This run uses the IHP SG13G2 PDK with a modified .lib file. The gates' delay, capacitance and power values were changed, so the results differ from those of the original IHP SG13G2. The other PDK files (.lef, .gds, wire RC) are unchanged.

<file path="src/rtl/rst_seq_ctrl.sv">
// Reset release sequencer: holds N_STAGE resets until PLL lock is filtered stable, then frees them in order.
// Outputs are registered (one edge from the decision); lock loss or sw reset re-asserts every stage on the next edge.
module rst_seq_ctrl #(
  parameter int N_STAGE   = 4,
  parameter int STAGE_DLY = 1000,
  parameter int LOCK_FILT = 64,
  parameter int SWRST_LEN = 16
) (
  input  logic               i_in_clk,
  input  logic               i_rst_async,
  input  logic               i_pll_locked,
  input  logic               i_sw_rst,
  output logic [N_STAGE-1:0] o_rst_stage,
  output logic               o_seq_done,
  output logic [1:0]         o_state,
  output logic [7:0]         o_relock_cnt
);

  localparam int DW = $clog2(STAGE_DLY + 1);
  localparam int FW = $clog2(LOCK_FILT + 1);
  localparam int CW = $clog2(SWRST_LEN + 1);
  localparam int KW = (N_STAGE > 1) ? $clog2(N_STAGE) : 1;

  localparam logic [DW-1:0] DLY_LAST  = DW'(STAGE_DLY - 1);
  localparam logic [FW-1:0] FILT_LAST = FW'(LOCK_FILT - 1);
  localparam logic [CW-1:0] HOLD_LAST = CW'(SWRST_LEN - 1);
  localparam logic [KW-1:0] K_LAST    = KW'(N_STAGE - 1);

  typedef enum logic [1:0] {
    ST_WAIT_LOCK = 2'd0,
    ST_RELEASE   = 2'd1,
    ST_RUN       = 2'd2,
    ST_SWRST     = 2'd3
  } state_t;

  logic               lock_meta_q;
  logic               lock_s_q;
  state_t             state_q;
  logic [N_STAGE-1:0] rst_stage_q;
  logic               seq_done_q;
  logic [7:0]         relock_cnt_q;
  logic [FW-1:0]      filt_q;
  logic [DW-1:0]      dly_q;
  logic [KW-1:0]      idx_q;
  logic [CW-1:0]      hold_q;

  // PLL lock is asynchronous to this domain; only lock_s_q is ever used below.
  always_ff @(posedge i_in_clk or posedge i_rst_async) begin
    if (i_rst_async) begin
      lock_meta_q <= 1'b0;
      lock_s_q    <= 1'b0;
    end else begin
      lock_meta_q <= i_pll_locked;
      lock_s_q    <= lock_meta_q;
    end
  end

  always_ff @(posedge i_in_clk or posedge i_rst_async) begin
    if (i_rst_async) begin
      state_q      <= ST_WAIT_LOCK;
      rst_stage_q  <= '1;
      seq_done_q   <= 1'b0;
      relock_cnt_q <= 8'd0;
      filt_q       <= '0;
      dly_q        <= '0;
      idx_q        <= '0;
      hold_q       <= '0;
    end else if (i_sw_rst) begin
      // Software request wins over lock loss, so the relock count is left alone here.
      state_q     <= ST_SWRST;
      rst_stage_q <= '1;
      seq_done_q  <= 1'b0;
      hold_q      <= '0;
      filt_q      <= '0;
      dly_q       <= '0;
      idx_q       <= '0;
    end else begin
      case (state_q)
        ST_WAIT_LOCK: begin
          if (!lock_s_q) begin
            filt_q <= '0;
          end else if (filt_q == FILT_LAST) begin
            state_q <= ST_RELEASE;
            filt_q  <= '0;
            dly_q   <= '0;
            idx_q   <= '0;
          end else begin
            filt_q <= filt_q + 1'b1;
          end
        end

        ST_RELEASE, ST_RUN: begin
          if (!lock_s_q) begin
            state_q     <= ST_WAIT_LOCK;
            rst_stage_q <= '1;
            seq_done_q  <= 1'b0;
            filt_q      <= '0;
            dly_q       <= '0;
            idx_q       <= '0;
            if (relock_cnt_q != 8'hFF) begin
              relock_cnt_q <= relock_cnt_q + 1'b1;
            end
          end else if (state_q == ST_RELEASE) begin
            if (dly_q == DLY_LAST) begin
              dly_q              <= '0;
              rst_stage_q[idx_q] <= 1'b0;
              idx_q              <= idx_q + 1'b1;
              if (idx_q == K_LAST) begin
                state_q    <= ST_RUN;
                seq_done_q <= 1'b1;
              end
            end else begin
              dly_q <= dly_q + 1'b1;
            end
          end
        end

        ST_SWRST: begin
          if (hold_q == HOLD_LAST) begin
            state_q <= ST_WAIT_LOCK;
            filt_q  <= '0;
          end else begin
            hold_q <= hold_q + 1'b1;
          end
        end
      endcase
    end
  end

  assign o_rst_stage  = rst_stage_q;
  assign o_seq_done   = seq_done_q;
  assign o_state      = state_q;
  assign o_relock_cnt = relock_cnt_q;

endmodule
</file>
<file path="config.mk">
export PLATFORM = ihp-sg13g2
export DESIGN_NAME = rst_seq_ctrl
export DESIGN_NICKNAME = d
export VERILOG_FILES = /design/src/rtl/rst_seq_ctrl.sv
export SDC_FILE = /design/constraint.sdc
export NUM_CORES = 1
export LEC_CHECK = 0
export ABC_AREA = 1
export BUFFER_PORTS_ARGS = -buffer_cell sg13g2_buf_2
export CAP_MARGIN = 20
export CORE_MARGIN = 20
export CORE_UTILIZATION = 45
export CTS_CLUSTER_DIAMETER = 30
export CTS_CLUSTER_SIZE = 8
export DETAILED_ROUTE_END_ITERATION = 8
export LIB_FILES = /design/modified/sg13g2_stdcell_typ_1p20V_25C.lib
export PLACE_DENSITY = 0.74
export SETUP_SLACK_MARGIN = 0.1
export SLEW_MARGIN = 20
export SYNTH_ARGS = -nofsm -noshare
export SYNTH_HDL_FRONTEND = slang
export SYNTH_SLANG_ARGS = --single-unit
</file>
<file path="constraint.sdc">
create_clock -name i_in_clk -period 2.4 [get_ports i_in_clk]
set_input_delay 0.48 -clock i_in_clk [delete_from_list [all_inputs] [get_ports i_in_clk]]
set_output_delay 0.48 -clock i_in_clk [all_outputs]
set_load 0.05 [all_outputs]
</file>
<file path="ihp-sg13g2_excerpts/config.mk">
# Some lines of ihp-sg13g2/config.mk
# A value set with ?= is a default, which the design's own settings replace.
export DONT_USE_CELLS += \
sg13g2_lgcp_1 \
sg13g2_sighold \
sg13g2_slgcp_1 \
sg13g2_dfrbp_2
export CORE_MARGIN ?= 17.5
export PLACE_DENSITY ?= 0.65
export MIN_ROUTING_LAYER    ?= Metal2
export MAX_ROUTING_LAYER    ?= Metal5
</file>
<file path="ihp-sg13g2_excerpts/tech.lef">
# Some lines of ihp-sg13g2/lef/sg13g2_tech.lef
LAYER Metal1
  TYPE ROUTING ;
  DIRECTION HORIZONTAL ;
  PITCH 0.42 ;
  WIDTH 0.16 ;
END Metal1
LAYER Metal2
  TYPE ROUTING ;
  DIRECTION VERTICAL ;
  PITCH 0.48 ;
  WIDTH 0.20 ;
END Metal2
LAYER Metal3
  TYPE ROUTING ;
  DIRECTION HORIZONTAL ;
  PITCH 0.42 ;
  WIDTH 0.20 ;
END Metal3
LAYER Metal4
  TYPE ROUTING ;
  DIRECTION VERTICAL ;
  PITCH 0.48 ;
  WIDTH 0.20 ;
END Metal4
LAYER Metal5
  TYPE ROUTING ;
  DIRECTION HORIZONTAL ;
  PITCH 0.42 ;
  WIDTH 0.20 ;
END Metal5
# Some lines of ihp-sg13g2/lef/sg13g2_stdcell.lef
SITE CoreSite
  CLASS CORE ;
  SIZE 0.48 BY 3.78 ;
END CoreSite
</file>
<file path="ihp-sg13g2_excerpts/setRC.tcl">
# Some lines of ihp-sg13g2/setRC.tcl
# kohm/um and pF/um, for estimates until the routed wires are extracted.
set_layer_rc -layer Metal2 -resistance 2.53519E-03 -capacitance 1.69121E-04
set_layer_rc -layer Metal3 -resistance 1.54329E-03 -capacitance 1.82832E-04
set_layer_rc -layer Metal4 -resistance 6.31424E-04 -capacitance 1.66454E-04
set_layer_rc -layer Metal5 -resistance 6.84051E-04 -capacitance 8.57431E-05
set_wire_rc -signal -resistance 2.07259E-03 -capacitance 1.73072E-04
set_wire_rc -clock -resistance 2.48603E-03 -capacitance 1.44812E-04
</file>
<file path="ihp-sg13g2_excerpts/modified/cells.lib">
/* Modified .lib (not the original IHP SG13G2 values) */
/* An excerpt, not the whole library; the values are the modified ones that the flow read. Cells:
   for some kinds of gate, the type with the most total area after synthesis of the first run. It
   also covers part of the worst setup path after layout of the first run. Delay tables are given
   for some arcs of that path, cut to the rows and columns near its slews and loads. Further tables
   are examples, with their first few index points only. Other cells, attributes and tables are
   omitted. */
/* /design/modified/sg13g2_stdcell_typ_1p20V_25C.lib (modified) */
library (sg13g2_stdcell_typ_1p20V_25C) {
  delay_model : table_lookup;
  capacitive_load_unit (1,pf);
  leakage_power_unit : "1pW";
  time_unit : "1ns";
  voltage_unit : "1V";
  nom_voltage : 1.2;
  power_lut_template (POWER_7x7ds1) {
    variable_1 : input_transition_time;
    variable_2 : total_output_net_capacitance;
  }
  lu_table_template (TIMING_DELAY_7x7ds1) {
    variable_1 : input_net_transition;
    variable_2 : total_output_net_capacitance;
  }
  power_lut_template (passive_POWER_7x1ds1) {
    variable_1 : input_transition_time;
  }
  cell (sg13g2_a21oi_1) {
    area : 9.072;
    cell_leakage_power : 186.598;
    pin (Y) {
      direction : "output";
      function : "!((A1*A2)+B1)";
      timing () {
        related_pin : "A1";
        timing_sense : negative_unate;
        timing_type : combinational;
        cell_rise (TIMING_DELAY_7x7ds1) {
          index_1 ("0.0186, 0.0966, 0.174");
          index_2 ("0.001, 0.0234, 0.039");
          values ( \
            "0.0933513, 0.355619, 0.534785", \
            "0.144569, 0.420212, 0.600222", \
            "0.172606, 0.474519, 0.656819" \
          );
        }
      }
    }
    pin (A1) {
      direction : "input";
      capacitance : 0.00241114;
    }
    pin (A2) {
      direction : "input";
      capacitance : 0.00243959;
    }
    pin (B1) {
      direction : "input";
      capacitance : 0.00230263;
    }
  }
  cell (sg13g2_and2_1) {
    area : 9.072;
    cell_leakage_power : 166.508;
    pin (X) {
      direction : "output";
      function : "(A*B)";
      timing () {
        related_pin : "A";
        timing_sense : positive_unate;
        timing_type : combinational;
        cell_rise (TIMING_DELAY_7x7ds1) {
          index_1 ("0.0186, 0.0966");
          index_2 ("0.001, 0.0234");
          values ( \
            "0.103424, 0.210728", \
            "0.15364, 0.262462" \
          );
        }
      }
    }
    pin (A) {
      direction : "input";
      capacitance : 0.00236458;
    }
    pin (B) {
      direction : "input";
      capacitance : 0.00235859;
    }
  }
  cell (sg13g2_buf_1) {
    area : 7.2576;
    pin (X) {
      direction : "output";
      function : "A";
      timing () {
        related_pin : "A";
        timing_sense : positive_unate;
        timing_type : combinational;
        cell_fall (TIMING_DELAY_7x7ds1) {
          index_1 ("0.0186, 0.0966");
          index_2 ("0.001, 0.0234");
          values ( \
            "0.0811554, 0.166152", \
            "0.131641, 0.218889" \
          );
        }
      }
    }
    pin (A) {
      direction : "input";
      capacitance : 0.00194652;
    }
  }
  cell (sg13g2_buf_8) {
    area : 23.5872;
    cell_leakage_power : 671.909;
    pin (X) {
      direction : "output";
      function : "A";
    }
    pin (A) {
      direction : "input";
      capacitance : 0.00736657;
    }
  }
  cell (sg13g2_dfrbpq_1) {
    area : 48.9888;
    cell_leakage_power : 617.724;
    pin (Q) {
      direction : "output";
      function : "IQ";
    }
    pin (CLK) {
      direction : "input";
      capacitance : 0.00288047;
      internal_power () {
        rise_power (passive_POWER_7x1ds1) {
          index_1 ("0.0186, 0.0966, 0.174");
          values ( \
            "0.0086165, 0.00831519, 0.00833578" \
          );
        }
      }
    }
    pin (D) {
      direction : "input";
      capacitance : 0.0014764;
    }
    pin (RESET_B) {
      direction : "input";
      capacitance : 0.00529013;
    }
    ff (IQ,IQN) {
      clear : "RESET_B'";
      clocked_on : "CLK";
      next_state : "D";
    }
  }
  cell (sg13g2_dfrbpq_2) {
    area : 50.8032;
    pin (Q) {
      direction : "output";
      function : "IQ";
      timing () {
        related_pin : "CLK";
        timing_sense : non_unate;
        timing_type : rising_edge;
        cell_rise (TIMING_DELAY_7x7ds1) {
          index_1 ("0.0186, 0.0966");
          index_2 ("0.001, 0.0468");
          values ( \
            "0.313186, 0.447388", \
            "0.383402, 0.517588" \
          );
        }
      }
    }
    pin (CLK) {
      direction : "input";
      capacitance : 0.00289022;
    }
    pin (D) {
      direction : "input";
      capacitance : 0.00148021;
    }
    pin (RESET_B) {
      direction : "input";
      capacitance : 0.00533595;
    }
    ff (IQ,IQN) {
      clear : "RESET_B'";
      clocked_on : "CLK";
      next_state : "D";
    }
  }
  cell (sg13g2_inv_1) {
    area : 5.4432;
    cell_leakage_power : 100.175;
    pin (Y) {
      direction : "output";
      function : "!(A)";
      timing () {
        related_pin : "A";
        timing_sense : negative_unate;
        timing_type : combinational;
        cell_rise (TIMING_DELAY_7x7ds1) {
          index_1 ("0.0186, 0.0966, 0.174");
          index_2 ("0.001, 0.0234");
          values ( \
            "0.0417463, 0.172341", \
            "0.0808618, 0.258579", \
            "0.100402, 0.326891" \
          );
        }
      }
      internal_power () {
        related_pin : "A";
        rise_power (POWER_7x7ds1) {
          index_1 ("0.0186, 0.0966, 0.174");
          index_2 ("0.001, 0.0234, 0.039");
          values ( \
            "0.001488, 0.00191348, 0.00190763", \
            "0.00148756, 0.00167663, 0.00175176", \
            "0.00166737, 0.00162205, 0.00166743" \
          );
        }
      }
    }
    pin (A) {
      direction : "input";
      capacitance : 0.00321154;
    }
  }
  cell (sg13g2_inv_4) {
    area : 10.8864;
    pin (Y) {
      direction : "output";
      function : "!(A)";
      timing () {
        related_pin : "A";
        timing_sense : negative_unate;
        timing_type : combinational;
        cell_fall (TIMING_DELAY_7x7ds1) {
          index_1 ("0.174, 0.3294, 0.6408");
          index_2 ("0.001, 0.0936");
          values ( \
            "0.0810658, 0.307803", \
            "0.101205, 0.410984", \
            "0.128481, 0.563047" \
          );
        }
      }
    }
    pin (A) {
      direction : "input";
      capacitance : 0.0125676;
    }
  }
  cell (sg13g2_nand2_1) {
    area : 7.2576;
    cell_leakage_power : 112.119;
    pin (Y) {
      direction : "output";
      function : "!(A*B)";
    }
    pin (A) {
      direction : "input";
      capacitance : 0.0034054;
    }
    pin (B) {
      direction : "input";
      capacitance : 0.00351418;
    }
  }
  cell (sg13g2_nand2_2) {
    area : 10.8864;
    pin (Y) {
      direction : "output";
      function : "!(A*B)";
      timing () {
        related_pin : "A";
        timing_sense : negative_unate;
        timing_type : combinational;
        cell_fall (TIMING_DELAY_7x7ds1) {
          index_1 ("0.0966, 0.174");
          index_2 ("0.001, 0.0468");
          values ( \
            "0.0875956, 0.305793", \
            "0.108827, 0.370517" \
          );
        }
      }
    }
    pin (A) {
      direction : "input";
      capacitance : 0.00659811;
    }
    pin (B) {
      direction : "input";
      capacitance : 0.00674149;
    }
  }
  cell (sg13g2_nor2_1) {
    area : 7.2576;
    cell_leakage_power : 82.0943;
    pin (Y) {
      direction : "output";
      function : "!(A+B)";
      internal_power () {
        related_pin : "B";
        rise_power (POWER_7x7ds1) {
          index_1 ("0.0186, 0.0966");
          index_2 ("0.001, 0.0234, 0.039");
          values ( \
            "0.00154586, 0.001835, 0.00183673", \
            "0.00148813, 0.00165971, 0.00168429" \
          );
        }
      }
    }
    pin (A) {
      direction : "input";
      capacitance : 0.00310149;
    }
    pin (B) {
      direction : "input";
      capacitance : 0.00297744;
    }
  }
  cell (sg13g2_nor3_2) {
    area : 16.3296;
    pin (Y) {
      direction : "output";
      function : "!(A+B+C)";
      timing () {
        related_pin : "C";
        timing_sense : negative_unate;
        timing_type : combinational;
        cell_rise (TIMING_DELAY_7x7ds1) {
          index_1 ("0.0186, 0.0966, 0.174, 0.3294");
          index_2 ("0.001, 0.0468");
          values ( \
            "0.0504647, 0.276343", \
            "0.0757849, 0.308295", \
            "0.0913323, 0.341658", \
            "0.112693, 0.406361" \
          );
        }
      }
    }
    pin (A) {
      direction : "input";
      capacitance : 0.00587488;
    }
    pin (B) {
      direction : "input";
      capacitance : 0.00586684;
    }
    pin (C) {
      direction : "input";
      capacitance : 0.00568329;
    }
  }
  cell (sg13g2_o21ai_1) {
    area : 9.072;
    cell_leakage_power : 146.902;
    pin (Y) {
      direction : "output";
      function : "!((A1+A2)*B1)";
      timing () {
        related_pin : "A1";
        timing_sense : negative_unate;
        timing_type : combinational;
        cell_rise (TIMING_DELAY_7x7ds1) {
          index_1 ("0.0186, 0.0966");
          index_2 ("0.001, 0.0234");
          values ( \
            "0.0935781, 0.313078", \
            "0.133488, 0.358445" \
          );
        }
      }
    }
    pin (A1) {
      direction : "input";
      capacitance : 0.00387728;
    }
    pin (A2) {
      direction : "input";
      capacitance : 0.00384169;
    }
    pin (B1) {
      direction : "input";
      capacitance : 0.00369107;
    }
  }
  cell (sg13g2_xnor2_1) {
    area : 14.5152;
    cell_leakage_power : 212.296;
    pin (Y) {
      direction : "output";
      function : "!(A^B)";
      timing () {
        related_pin : "A";
        timing_sense : non_unate;
        timing_type : combinational;
        cell_rise (TIMING_DELAY_7x7ds1) {
          index_1 ("0.0186, 0.0966");
          index_2 ("0.001, 0.0234");
          values ( \
            "0.070171, 0.240475", \
            "0.1057, 0.281972" \
          );
        }
      }
    }
    pin (A) {
      direction : "input";
      capacitance : 0.00567801;
    }
    pin (B) {
      direction : "input";
      capacitance : 0.00513919;
    }
  }
}
</file>
# results with the modified .lib
The excerpt's cells in the synthesized netlist of the first run
{"cell_type": "dfrbpq_1", "count": 41, "total_area_um2": 2008.5}
{"cell_type": "nor2_1", "count": 62, "total_area_um2": 450.0}
{"cell_type": "inv_1", "count": 63, "total_area_um2": 342.9}
{"cell_type": "a21oi_1", "count": 16, "total_area_um2": 145.2}
{"cell_type": "nand2_1", "count": 17, "total_area_um2": 123.4}
{"cell_type": "xnor2_1", "count": 8, "total_area_um2": 116.1}
{"cell_type": "nand2_2", "count": 5, "total_area_um2": 54.4}
{"cell_type": "nor3_2", "count": 3, "total_area_um2": 49.0}
{"cell_type": "inv_4", "count": 4, "total_area_um2": 43.5}
{"cell_type": "o21ai_1", "count": 3, "total_area_um2": 27.2}
{"cell_type": "buf_8", "count": 1, "total_area_um2": 23.6}
{"cell_type": "and2_1", "count": 1, "total_area_um2": 9.1}
{"cell_type": "types not in the excerpt (14)", "count": 74, "total_area_um2": 734.7}
{"cell_type": "total", "count": 298, "total_area_um2": 4127.6}

Slew, load and delay along the final worst setup path of the first run
Extracted parasitics: loads include the wires, and delays are computed at the effective capacitance, not at the whole load.
{"block": "layout_path_start", "path_kind": "reg-to-reg", "launch_clk_at_ns": 0.3742}
{"cell_type": "dfrbpq_2", "arc": "CLK -> Q", "edge_in_out": "rise -> rise", "input_wire_delay_ns": 0.0000, "input_slew_ns": 0.0679, "load_pF": 0.0228, "cell_delay_ns": 0.4215}
{"cell_type": "nand2_2", "arc": "B -> Y", "edge_in_out": "rise -> fall", "input_wire_delay_ns": 0.0002, "input_slew_ns": 0.1088, "load_pF": 0.0170, "cell_delay_ns": 0.1796}
{"cell_type": "nor3_2", "arc": "C -> Y", "edge_in_out": "fall -> rise", "input_wire_delay_ns": 0.0002, "input_slew_ns": 0.1244, "load_pF": 0.0150, "cell_delay_ns": 0.1542}
{"cell_type": "nand2_2", "arc": "A -> Y", "edge_in_out": "rise -> fall", "input_wire_delay_ns": 0.0002, "input_slew_ns": 0.1485, "load_pF": 0.0167, "cell_delay_ns": 0.1867}
{"cell_type": "nor3_2", "arc": "C -> Y", "edge_in_out": "fall -> rise", "input_wire_delay_ns": 0.0002, "input_slew_ns": 0.1431, "load_pF": 0.0085, "cell_delay_ns": 0.1250}
{"cell_type": "nor2b_2", "arc": "A -> Y", "edge_in_out": "rise -> fall", "input_wire_delay_ns": 0.0001, "input_slew_ns": 0.1135, "load_pF": 0.0140, "cell_delay_ns": 0.0725}
{"cell_type": "nor3_2", "arc": "B -> Y", "edge_in_out": "fall -> rise", "input_wire_delay_ns": 0.0002, "input_slew_ns": 0.0491, "load_pF": 0.0347, "cell_delay_ns": 0.2462}
{"cell_type": "inv_4", "arc": "A -> Y", "edge_in_out": "rise -> fall", "input_wire_delay_ns": 0.0008, "input_slew_ns": 0.2688, "load_pF": 0.0097, "cell_delay_ns": 0.1194}
{"cell_type": "buf_1", "arc": "A -> X", "edge_in_out": "fall -> fall", "input_wire_delay_ns": 0.0001, "input_slew_ns": 0.0935, "load_pF": 0.0201, "cell_delay_ns": 0.2037}
{"cell_type": "nor2_1", "arc": "A -> Y", "edge_in_out": "fall -> rise", "input_wire_delay_ns": 0.0003, "input_slew_ns": 0.1096, "load_pF": 0.0039, "cell_delay_ns": 0.0936}
{"cell_type": "nor2_1", "arc": "B -> Y", "edge_in_out": "rise -> fall", "input_wire_delay_ns": 0.0000, "input_slew_ns": 0.0648, "load_pF": 0.0043, "cell_delay_ns": 0.0484}
{"cell_type": "inv_1", "arc": "A -> Y", "edge_in_out": "fall -> rise", "input_wire_delay_ns": 0.0000, "input_slew_ns": 0.0347, "load_pF": 0.0025, "cell_delay_ns": 0.0592}
{"block": "layout_capture", "t_arrival_ns": 2.2867, "required_time_ns": 2.5650, "setup_slack_ns": 0.2783}

# results with the modified .lib
==> results of run 1 <==
stage by stage:
step	hold slack (ns)	setup slack (ns)	power (mW)	instance area, um^2	utilization [%]
6_report	0.242	0.278	1.84	4610	53.2
5_1_grt	0.194	0.0800	1.96	4610	53.2
2_1_floorplan	0.352	0.184	1.35	4130	-
3_5_place_dp	0.362	0.104	1.49	4350	50.2
4_1_cts	0.228	0.115	1.82	4530	52.2
3_3_place_gp	0.358	0.130	1.48	4350	50.2
sequential cells by signal (all words and copies together), names as in the netlist:
register,cells
dly_q,10
filt_q,7
hold_q,5
idx_q,2
lock_meta_q,1
lock_s_q,1
o_relock_cnt,8
o_rst_stage,4
o_seq_done,1
o_state,2
per-layer routing:
layer	up-vias	global-route usage [%]	part of all wire, %
Metal1	1039	-	-
Metal2	812	12.5	54
Metal4	0	0	1.3
Metal3	19	8.54	45
Metal5	-	0	0
critical path, delay by kind of cell (launching register included):
family | cells | cell delay, ns
simple gates | 8 | 1.11
flops | 1 | 0.42
buf+inv | 3 | 0.38
worst paths after layout:
| kind | start | to | slack [ns] | cells past startpoint |
|---|---|---|---|---|
| setup / recovery | filt_q[1] | dly_q[7] | 0.28 | 11 |
| setup reg to reg | filt_q[1] | dly_q[7] | 0.28 | 11 |
| max in group asynchronous | i_rst_async | lock_meta_q | 1.12 | 4 |
| min in group asynchronous | i_rst_async | hold_q[2] | 0.66 | 2 |
| hold / removal | i_pll_locked | lock_meta_q | 0.24 | 1 |
| hold reg to reg | lock_meta_q | lock_s_q | 0.39 | 0 |
cell type report:
class	count	area, um^2
fillers	511	4060
clock buffers	9	131
flip-flops and latches	41	2010
repair buffers	39	334
multi-input cells	187	1690
clock inverters	7	38.1
inverters	68	399
repair_timing:
action,CTS,global route
pin swaps,0,1
resized for setup,2,6
setup buffers,0,9
setup endpoints to repair,3,12
Yosys cell counts, drive strengths merged:
cell,instances
dfrbpq,41
o21ai,3
inv,68
nor4,2
nor3,29
nor2b,21
a21oi,17
nand2b,2
buf,2
nor2,69
nand3,6
xor2,3
and2,1
nand2,22
xnor2,8
a22oi,4
power breakdown:
group | switching (mW) | total, mW | internal [mW]
Clock | 0.161 | 0.323 | 0.162
Combinational | 0.399 | 0.588 | 0.189
Sequential | 0.0850 | 0.931 | 0.846
logic make-up after synthesis:
kind of cell	after synthesis	share of synthesized area [%]
compound gates	24	5.58
xor+xnor	11	3.87
buf+inv	70	10.3
flops	41	48.7
simple gates	152	31.6
==> summary.txt, run 1 <==
Tmin final: 2.12 ns
Core area: 0.00867 mm^2
Lkg Pwr: 238 nW
Post-synthesis sequential area ratio: 48.7%
Initial Util: 47.6%
Peak VDD IR: 2.42 mV
Overall Global Routing Usage: 5.14%
Ant diodes: 0
Die Y: 136 um
Type of the worst min-delay path: primary input to register
Vias in the first global route: 1851
Sink Count: 41
# DRC: 0
Final WL: 6.30 mm
Crit-path cells: nand2_2 -> nor3_2 -> nand2_2 -> nor3_2 -> nor2b_2 -> nor3_2 -> inv_4 -> buf_1 -> nor2_1 -> nor2_1 -> inv_1
CP dominant cell by count: nor3_2
Initial antenna violation count: 0
Critical path type: register to register
Max-fanout violation count: 0
Metal3 WL post-DR: 2.81 mm
Clk slew on worst S/H paths: 0.07 ns
Dpl hpwl: 4.82 mm
Share of cells above drive strength 1: 16.8%
CTS tree: built
Register bit total from synthesis: 41
Slowest stage delay, CP: 0.42 ns
Largest net degree at the start of global routing: 9
Metal4 WL: 83 um
Synth area leader: dfrbpq_1
First-pass GRT wire length: 10.5 mm
Crit path max fanout: 5
Routability cong.: 0.488
Die X-Extent: 136 um
Post-DRT Antenna Nets: 0
Setup Viol. Count Final: 0
Mapped Avg Cell Area: 13.9 um^2
Hold Fails Final Rpt: 0
Share of the synthesized area in the top cell type: 48.7%
DR vias: 1870
Synth top area cells: dfrbpq_1 49%, nor2_1 11%, inv_1 8.3%
Fin cells: 351
Yosys warns: 1
Number of cells after detailed placement: 326
Slew Limit Fails: 0
Routed length per instance: 17.9 um
Die area: 0.0184 mm^2
Max-Slew Margin vs Limit: 87.6%
DR pass1 iterations: 4
Worst slew pin tran: 0.312 ns
Worst setup EP type: register
Count of cell types in the netlist: 26
IO buf count: 18
Wire length on Metal2: 3.41 mm
Max Fclk: 0.471 GHz
Tap cells: 0
Clk buf depth: 2
Root Buffer: buf_4
H-tree Lvls: 3
Critical path arrival: 2.29 ns
Nets@finish: 350
Net Count, Synth: 302
GRT overflow: 0
Crit-path slowest cell: dfrbpq_2
I/O pin total: 19
Post-Route Setup TNS: 0 ns
Pwr per Cell Area: 400 mW/mm^2
Outcome: completed
Commonest non-fill, non-tap cell in the layout: inv_1
Commonest non-fill, non-tap cells in the layout: 67 x inv_1, 62 x nor2_1, 38 x dfrbpq_1
Vias per cell: 5.33
Latest clock arrival within the worst-skew pair: 0.38 ns
Area growth syn-to-layout: 11.6%
Total CTS buffers: 9
WP data required: 2.56 ns
Layout Skew: 0.00667 ns
Hold buffer count at CTS: 0
Synthesized instance count: 298
RSZ-0062 raised after global routing: yes
Final Cycle Share: 88.4%
Syn Std Cell Area: 0.00413 mm^2
Max Cap Viol: 0
DRT iter0 DRCs: 92
FP Rows: 24
CP startpoint kind: register
(Power assumes the default switching activity.)
==> run 2: changes to the inputs <==
--- a/config.mk
+++ b/config.mk
@@ -8,13 +8,15 @@
 export ABC_AREA = 1
 export BUFFER_PORTS_ARGS = -buffer_cell sg13g2_buf_2
 export CAP_MARGIN = 20
+export CELL_PAD_IN_SITES_DETAIL_PLACEMENT = 1
+export CELL_PAD_IN_SITES_GLOBAL_PLACEMENT = 1
 export CORE_MARGIN = 20
-export CORE_UTILIZATION = 45
+export CORE_UTILIZATION = 42
 export CTS_CLUSTER_DIAMETER = 30
 export CTS_CLUSTER_SIZE = 8
 export DETAILED_ROUTE_END_ITERATION = 8
 export LIB_FILES = /design/modified/sg13g2_stdcell_typ_1p20V_25C.lib
-export PLACE_DENSITY = 0.74
+export PLACE_DENSITY = 0.84
 export SETUP_SLACK_MARGIN = 0.1
 export SLEW_MARGIN = 20
 export SYNTH_ARGS = -nofsm -noshare
# results with the modified .lib
==> run 2 against run 1 <==
Effect of this change: worst hold slack better by 0.00081 ns; clock skew up 0.0012 ns; clock-buffer cell count unchanged; critical path depth down 2; flip-flop and latch count unchanged; routed wire length up 12%; global-route usage up 0.13 points; total power down 0.54%; final area down 0.79%; die area up 5.0%; highest routed layer unchanged.
==> summary.txt, run 2 (synthesized netlist as in run 1, its figures left out) <==
GRT overflow: 0 (unchanged)
FILL cells: 686 (+34%)
Slew Limit Fails: 0 (unchanged)
DRT iter0 DRCs: 84 (-8.7%)
Routed length per instance: 20.4 um (+14%)
Outcome: completed
Layout Skew: 0.00791 ns (+0.00124 ns)
CTS tree: built
Worst slack, placed: 0.137 ns (+0.0332 ns)
Wire length on Metal2: 4.04 mm (+19%)
Crit path max fanout: 5 (unchanged)
Max-fanout violation count: 0 (unchanged)
Vias in the first global route: 2027 (+9.5%)
IO buf count: 18 (unchanged)
Latest clock arrival within the worst-skew pair: 0.37 ns (about the same)
I/O pin total: 19 (unchanged)
First-pass GRT wire length: 11.7 mm (+11%)
Sw Ratio: 35.7% (+0.71 points)
Final Cycle Share: 87.2% (-1.2 points)
Nets@finish: 345 (-1.4%)
Crit-path slowest cell: dfrbpq_1
Worst slew pin tran: 0.336 ns (+0.0245 ns)
Dpl hpwl: 5.51 mm (+14%)
Worst Setup Slack, final: 0.307 ns (+0.0285 ns)
Final WL: 7.07 mm (+12%)
Lkg Pwr: 244 nW (+2.5%)
Number of flip-flops under the largest register name: 10 (unchanged)
Routability cong.: 0.488 (about the same)
Setup Viol. Count Final: 0 (unchanged)
Max Cap Viol: 0 (unchanged)
CP startpoint kind: register
Crit-path cells: nand2_1 -> nor4_2 -> nand2_2 -> inv_1 -> nor2_1 -> nor3_1 -> nor2b_1 -> nor2_1 -> inv_1
WP data required: 2.55 ns (about the same)
Die area: 0.0194 mm^2 (+5.0%)
DR pass1 iterations: 4 (unchanged)
Metal4 WL: 85 um (+2.4%)
Total CTS buffers: 9 (unchanged)
Core area: 0.00934 mm^2 (+7.8%)
# DRC: 0 (unchanged)
Vias per cell: 5.41 (+1.6%)
Sink Count: 41 (unchanged)
Metal3 WL post-DR: 2.94 mm (+4.8%)
Max Fclk: 0.478 GHz (+1.4%)
Seq pwr share: 51.0% (+0.5 points)
Clk pwr share: 17.8% (+0.3 points)
Max-Slew Margin vs Limit: 86.6% (-0.98 points)
FP Rows: 25 (+4.2%)
Initial Util: 44.2% (-3.5 points)
Die Y: 139 um (+2.5%)
Bufs and invs on worst path: 2 (-1)
Logic pwr share: 31.2% (-0.7 points)
Share of cells above drive strength 1: 18.5% (+1.7 points)
Peak VDD IR: 3.38 mV (+40%)
Reg with most FFs: dly_q
Tap cells: 0 (unchanged)
Type of the worst min-delay path: primary input to register
Slowest stage delay, CP: 0.48 ns (+0.06 ns)
Sw Pwr: 0.654 mW (+1.5%)
Hold buffer count at CTS: 0 (unchanged)
Largest net degree at the start of global routing: 9 (unchanged)
Commonest non-fill, non-tap cells in the layout: 67 x inv_1, 62 x nor2_1, 37 x dfrbpq_1
Critical path type: register to register
DR vias: 1872 (+0.11%)
Pwr per Cell Area: 401 mW/mm^2 (+0.24%)
Initial antenna violation count: 0 (unchanged)
Die X-Extent: 139 um (+2.5%)
Internal power: 1.18 mW (-1.6%)
Worst setup EP type: register
Critical path arrival: 2.25 ns (-0.04 ns)
Clk slew on worst S/H paths: 0.07 ns (about the same)
Ant diodes: 0 (unchanged)
Tmin final: 2.09 ns (-0.0285 ns)
H-tree Lvls: 3 (unchanged)
Post-Route Setup TNS: 0 ns (unchanged)
RSZ-0062 raised after global routing: no
Post-DRT Antenna Nets: 0 (unchanged)
Clk buf depth: 2 (unchanged)
Area growth syn-to-layout: 10.8%
Root Buffer: buf_4
Overall Global Routing Usage: 5.27% (+0.13 points)
Sequential Area: 0.00202 mm^2 (about the same)
Worst path top cell family by delay: simple AND/OR/NAND/NOR gates
Commonest non-fill, non-tap cell in the layout: inv_1
Area of the multi-input gates: 0.00170 mm^2 (+0.43%)
Hold Fails Final Rpt: 0 (unchanged)
run 2: cell type report:
class                      count  share of cell area [%]
clock buffer                   9                    2.86
inverter                      68                    8.73
clock inverter                 7                   0.833
sequential                    41                    44.1
timing repair buffer          34                    6.31
multi-input combinational    187                    37.2
run 2: worst paths after layout:
kind	from	to	slack, ns	depth (start not counted)
max	dly_q[0]	dly_q[6]	0.31	9
min	i_pll_locked	lock_meta_q	0.24	1
max reg2reg	dly_q[0]	dly_q[6]	0.31	9
min reg2reg	lock_meta_q	lock_s_q	0.41	0
max in group asynchronous	i_rst_async	o_relock_cnt[4]	1.12	4
min in group asynchronous	i_rst_async	idx_q[0]	0.68	2
run 2: stage by stage:
stage / instances / hold slack (ns) / util (%) / power (mW) / instance area (um^2)
floorplan: 298 / 0.352 / - / 1.35 / 4130
global placement: 328 / 0.356 / 46.7 / 1.49 / 4370
detailed placement: 328 / 0.379 / 46.7 / 1.51 / 4370
CTS: 344 / 0.233 / 48.5 / 1.84 / 4540
global route: 346 / 0.205 / 48.9 / 1.95 / 4570
finish: 346 / 0.243 / 48.9 / 1.83 / 4570
run 2: layer usage:
layer   GRT usage [%]  share of wire (%)
Metal2           14.1                 57
Metal3           7.75                 42
Metal4              0                1.2
Metal5              0                  0
run 2: power groups by stage:
stage / registers, mW / clock network, mW / logic, mW
after floorplan: 1.03 / 0 / 0.322
after global placement: 0.945 / 0 / 0.548
after detailed placement: 0.946 / 0 / 0.565
after CTS: 0.931 / 0.337 / 0.571
after global routing: 0.944 / 0.365 / 0.637
final: 0.934 / 0.326 / 0.572
run 2: repair_timing:
action,in CTS,in global routing
setup buffers,0,2
hold endpoints to repair,0,0
setup endpoints to repair,0,12
resized for setup,0,9
==> run 3: changes to the inputs <==
==> constraint.sdc (replaced) <==
create_clock -name i_in_clk -period 2.4 [get_ports i_in_clk]
set_input_delay 0.6 -clock i_in_clk [delete_from_list [all_inputs] [get_ports i_in_clk]]
set_output_delay 0.6 -clock i_in_clk [all_outputs]
set_load 0.05 [all_outputs]
# results with the modified .lib
==> run 3 against run 2 <==
Effect of this change: non-clock buffer count grew 3; critical path depth grew 2; highest routed layer unchanged; first-iteration DRC count shrank 3.6%; register-to-register slack is essentially flat; die area is the same; final area grew 0.48%; critical path type unchanged; routed wire length grew 2.6%; global-route usage grew 0.16 points; core utilization grew 0.23 points; clock power grew 2%; clock skew grew 0.0052 ns; via count grew 1.5%.
==> summary.txt, run 3 (synthesized netlist as in run 1, its figures left out) <==
Pwr per Cell Area: 402 mW/mm^2 (+0.33%)
WP data required: 2.58 ns (+0.03 ns)
Finished Core Util: 49.2% (+0.23 points)
Largest net degree at the start of global routing: 9 (unchanged)
Tap cells: 0 (unchanged)
Metal3 WL post-DR: 3.03 mm (+3.1%)
Slew Limit Fails: 0 (unchanged)
Total CTS buffers: 9 (unchanged)
Routed length per instance: 20.8 um (+1.7%)
Peak VDD IR: 3.89 mV (+15%)
Max-Slew Margin vs Limit: 85.8% (-0.83 points)
Layout Skew: 0.0131 ns (+0.00515 ns)
Max Fclk: 0.475 GHz (-0.65%)
H-tree Lvls: 3 (unchanged)
GRT overflow: 0 (unchanged)
Area growth syn-to-layout: 11.3%
FP Rows: 25 (unchanged)
Post-Route Setup TNS: 0 ns (unchanged)
Metal4 WL: 54 um (-36%)
Clk slew on worst S/H paths: 0.08 ns (about the same)
Latest clock arrival within the worst-skew pair: 0.39 ns (+0.02 ns)
# DRC: 0 (unchanged)
DRT iter0 DRCs: 81 (-3.6%)
Die X-Extent: 139 um (unchanged)
Lkg Pwr: 245 nW (+0.39%)
Initial Util: 44.2% (unchanged)
Post-DRT Antenna Nets: 0 (unchanged)
Sequential Area: 0.00202 mm^2 (about the same)
Worst slack, placed: -0.0225 ns (-0.160 ns)
DR vias: 1900 (+1.5%)
Vias per cell: 5.44 (+0.62%)
Critical path type: register to register
Setup Viol. Count Final: 0 (unchanged)
Max Cap Viol: 0 (unchanged)
R2R Setup Slk: 0.29 ns (about the same)
Overall Global Routing Usage: 5.43% (+0.16 points)
CP startpoint kind: register
Outcome: completed
Number of flip-flops under the largest register name: 10 (unchanged)
Routability cong.: 0.488 (+0.12%)
Wire length on Metal2: 4.17 mm (+3.0%)
Crit path max fanout: 6 (+1)
Share of cells above drive strength 1: 18.1% (-0.45 points)
Min Hold Slack: 0.365 ns (+0.123 ns)
Type of the worst min-delay path: primary input to register
Commonest non-fill, non-tap cells in the layout: 66 x inv_1, 62 x nor2_1, 36 x dfrbpq_1
Nets@finish: 348 (+0.87%)
DR pass1 iterations: 4 (unchanged)
IO buf count: 18 (unchanged)
FILL cells: 691 (+0.73%)
Final Cycle Share: 87.8% (+0.57 points)
Commonest non-fill, non-tap cell in the layout: inv_1
Dpl hpwl: 5.72 mm (+4.0%)
Ant diodes: 0 (unchanged)
Worst slew pin tran: 0.357 ns (+0.0208 ns)
CTS tree: built
Hold Fails Final Rpt: 0 (unchanged)
Area of the multi-input gates: 0.00170 mm^2 (+0.21%)
Final WL: 7.26 mm (+2.6%)
Initial antenna violation count: 0 (unchanged)
Die area: 0.0194 mm^2 (unchanged)
Reg with most FFs: dly_q
I/O pin total: 19 (unchanged)
Die Y: 139 um (unchanged)
Core area: 0.00934 mm^2 (unchanged)
Max-fanout violation count: 0 (unchanged)
First-pass GRT wire length: 12.1 mm (+3.5%)
RSZ-0062 raised after global routing: yes
Vias in the first global route: 2070 (+2.1%)
Sink Count: 41 (unchanged)
Clk buf depth: 2 (unchanged)
Tmin final: 2.11 ns (+0.0138 ns)
Worst Setup Slack, final: 0.293 ns (-0.0138 ns)
Worst setup EP type: register
Root Buffer: buf_4
Critical path arrival: 2.28 ns (+0.03 ns)
run 3: cell types whose count changed in the layout (fill, tap and decap cells not counted), sizes merged:
cell | previous run | this run
buf | 43 | 46
run 3: report_power, final:
group / internal [mW] / switching, mW
combinational: 0.171 / 0.414
clock: 0.162 / 0.169
sequential: 0.848 / 0.0821
run 3: final cells by class:
cell class | count | share of cell area, %
clock inverters | 7 | 0.829
inverters | 68 | 8.73
multi-input cells | 187 | 37.1
repair buffers | 37 | 6.60
clock buffers | 9 | 2.84
flip-flops and latches | 41 | 43.9
run 3: stage by stage:
stage / cell area (um^2) / std cells / power, mW
6_report: 4590 / 349 / 1.85
2_1_floorplan: 4130 / 298 / 1.35
3_5_place_dp: 4380 / 330 / 1.53
4_1_cts: 4550 / 346 / 1.85
3_3_place_gp: 4380 / 330 / 1.50
5_1_grt: 4590 / 349 / 1.96
run 3: worst paths after layout:
check                                 end  cells after the start    startpoint
max reg2reg                      dly_q[9]                     11     filt_q[1]
min in group asynchronous  o_rst_stage[3]                      2   i_rst_async
min reg2reg                      lock_s_q                      0   lock_meta_q
min                           lock_meta_q                      1  i_pll_locked
max                              dly_q[9]                     11     filt_q[1]
max in group asynchronous       hold_q[0]                      4   i_rst_async
run 3: worst max-delay path: stages, from the launching register on:
cell	delay [ns]
dfrbpq_2	0.42
nand2_2	0.16
nor3_2	0.14
nand2_2	0.17
nor3_2	0.12
nor2b_2	0.07
nor3_2	0.17
inv_4	0.15
buf_1	0.22
nor3_1	0.17
nor2b_1	0.07
inv_1	0.06
run 3: repair_timing:
| item | in CTS | in global routing |
|---|---|---|
| setup endpoints to repair | 1 | 16 |
| pin swaps | 0 | 2 |
| hold buffers | 0 | 0 |
| gates resized for setup | 1 | 9 |
| hold endpoints to repair | 0 | 0 |
| setup buffers | 0 | 3 |
run 3: per-layer routing:
| metal | global-route usage, % | share of wire [%] |
|---|---|---|
| Metal5 | 0 | 0 |
| Metal4 | 0 | 0.74 |
| Metal3 | 8.26 | 42 |
| Metal2 | 14.2 | 57 |
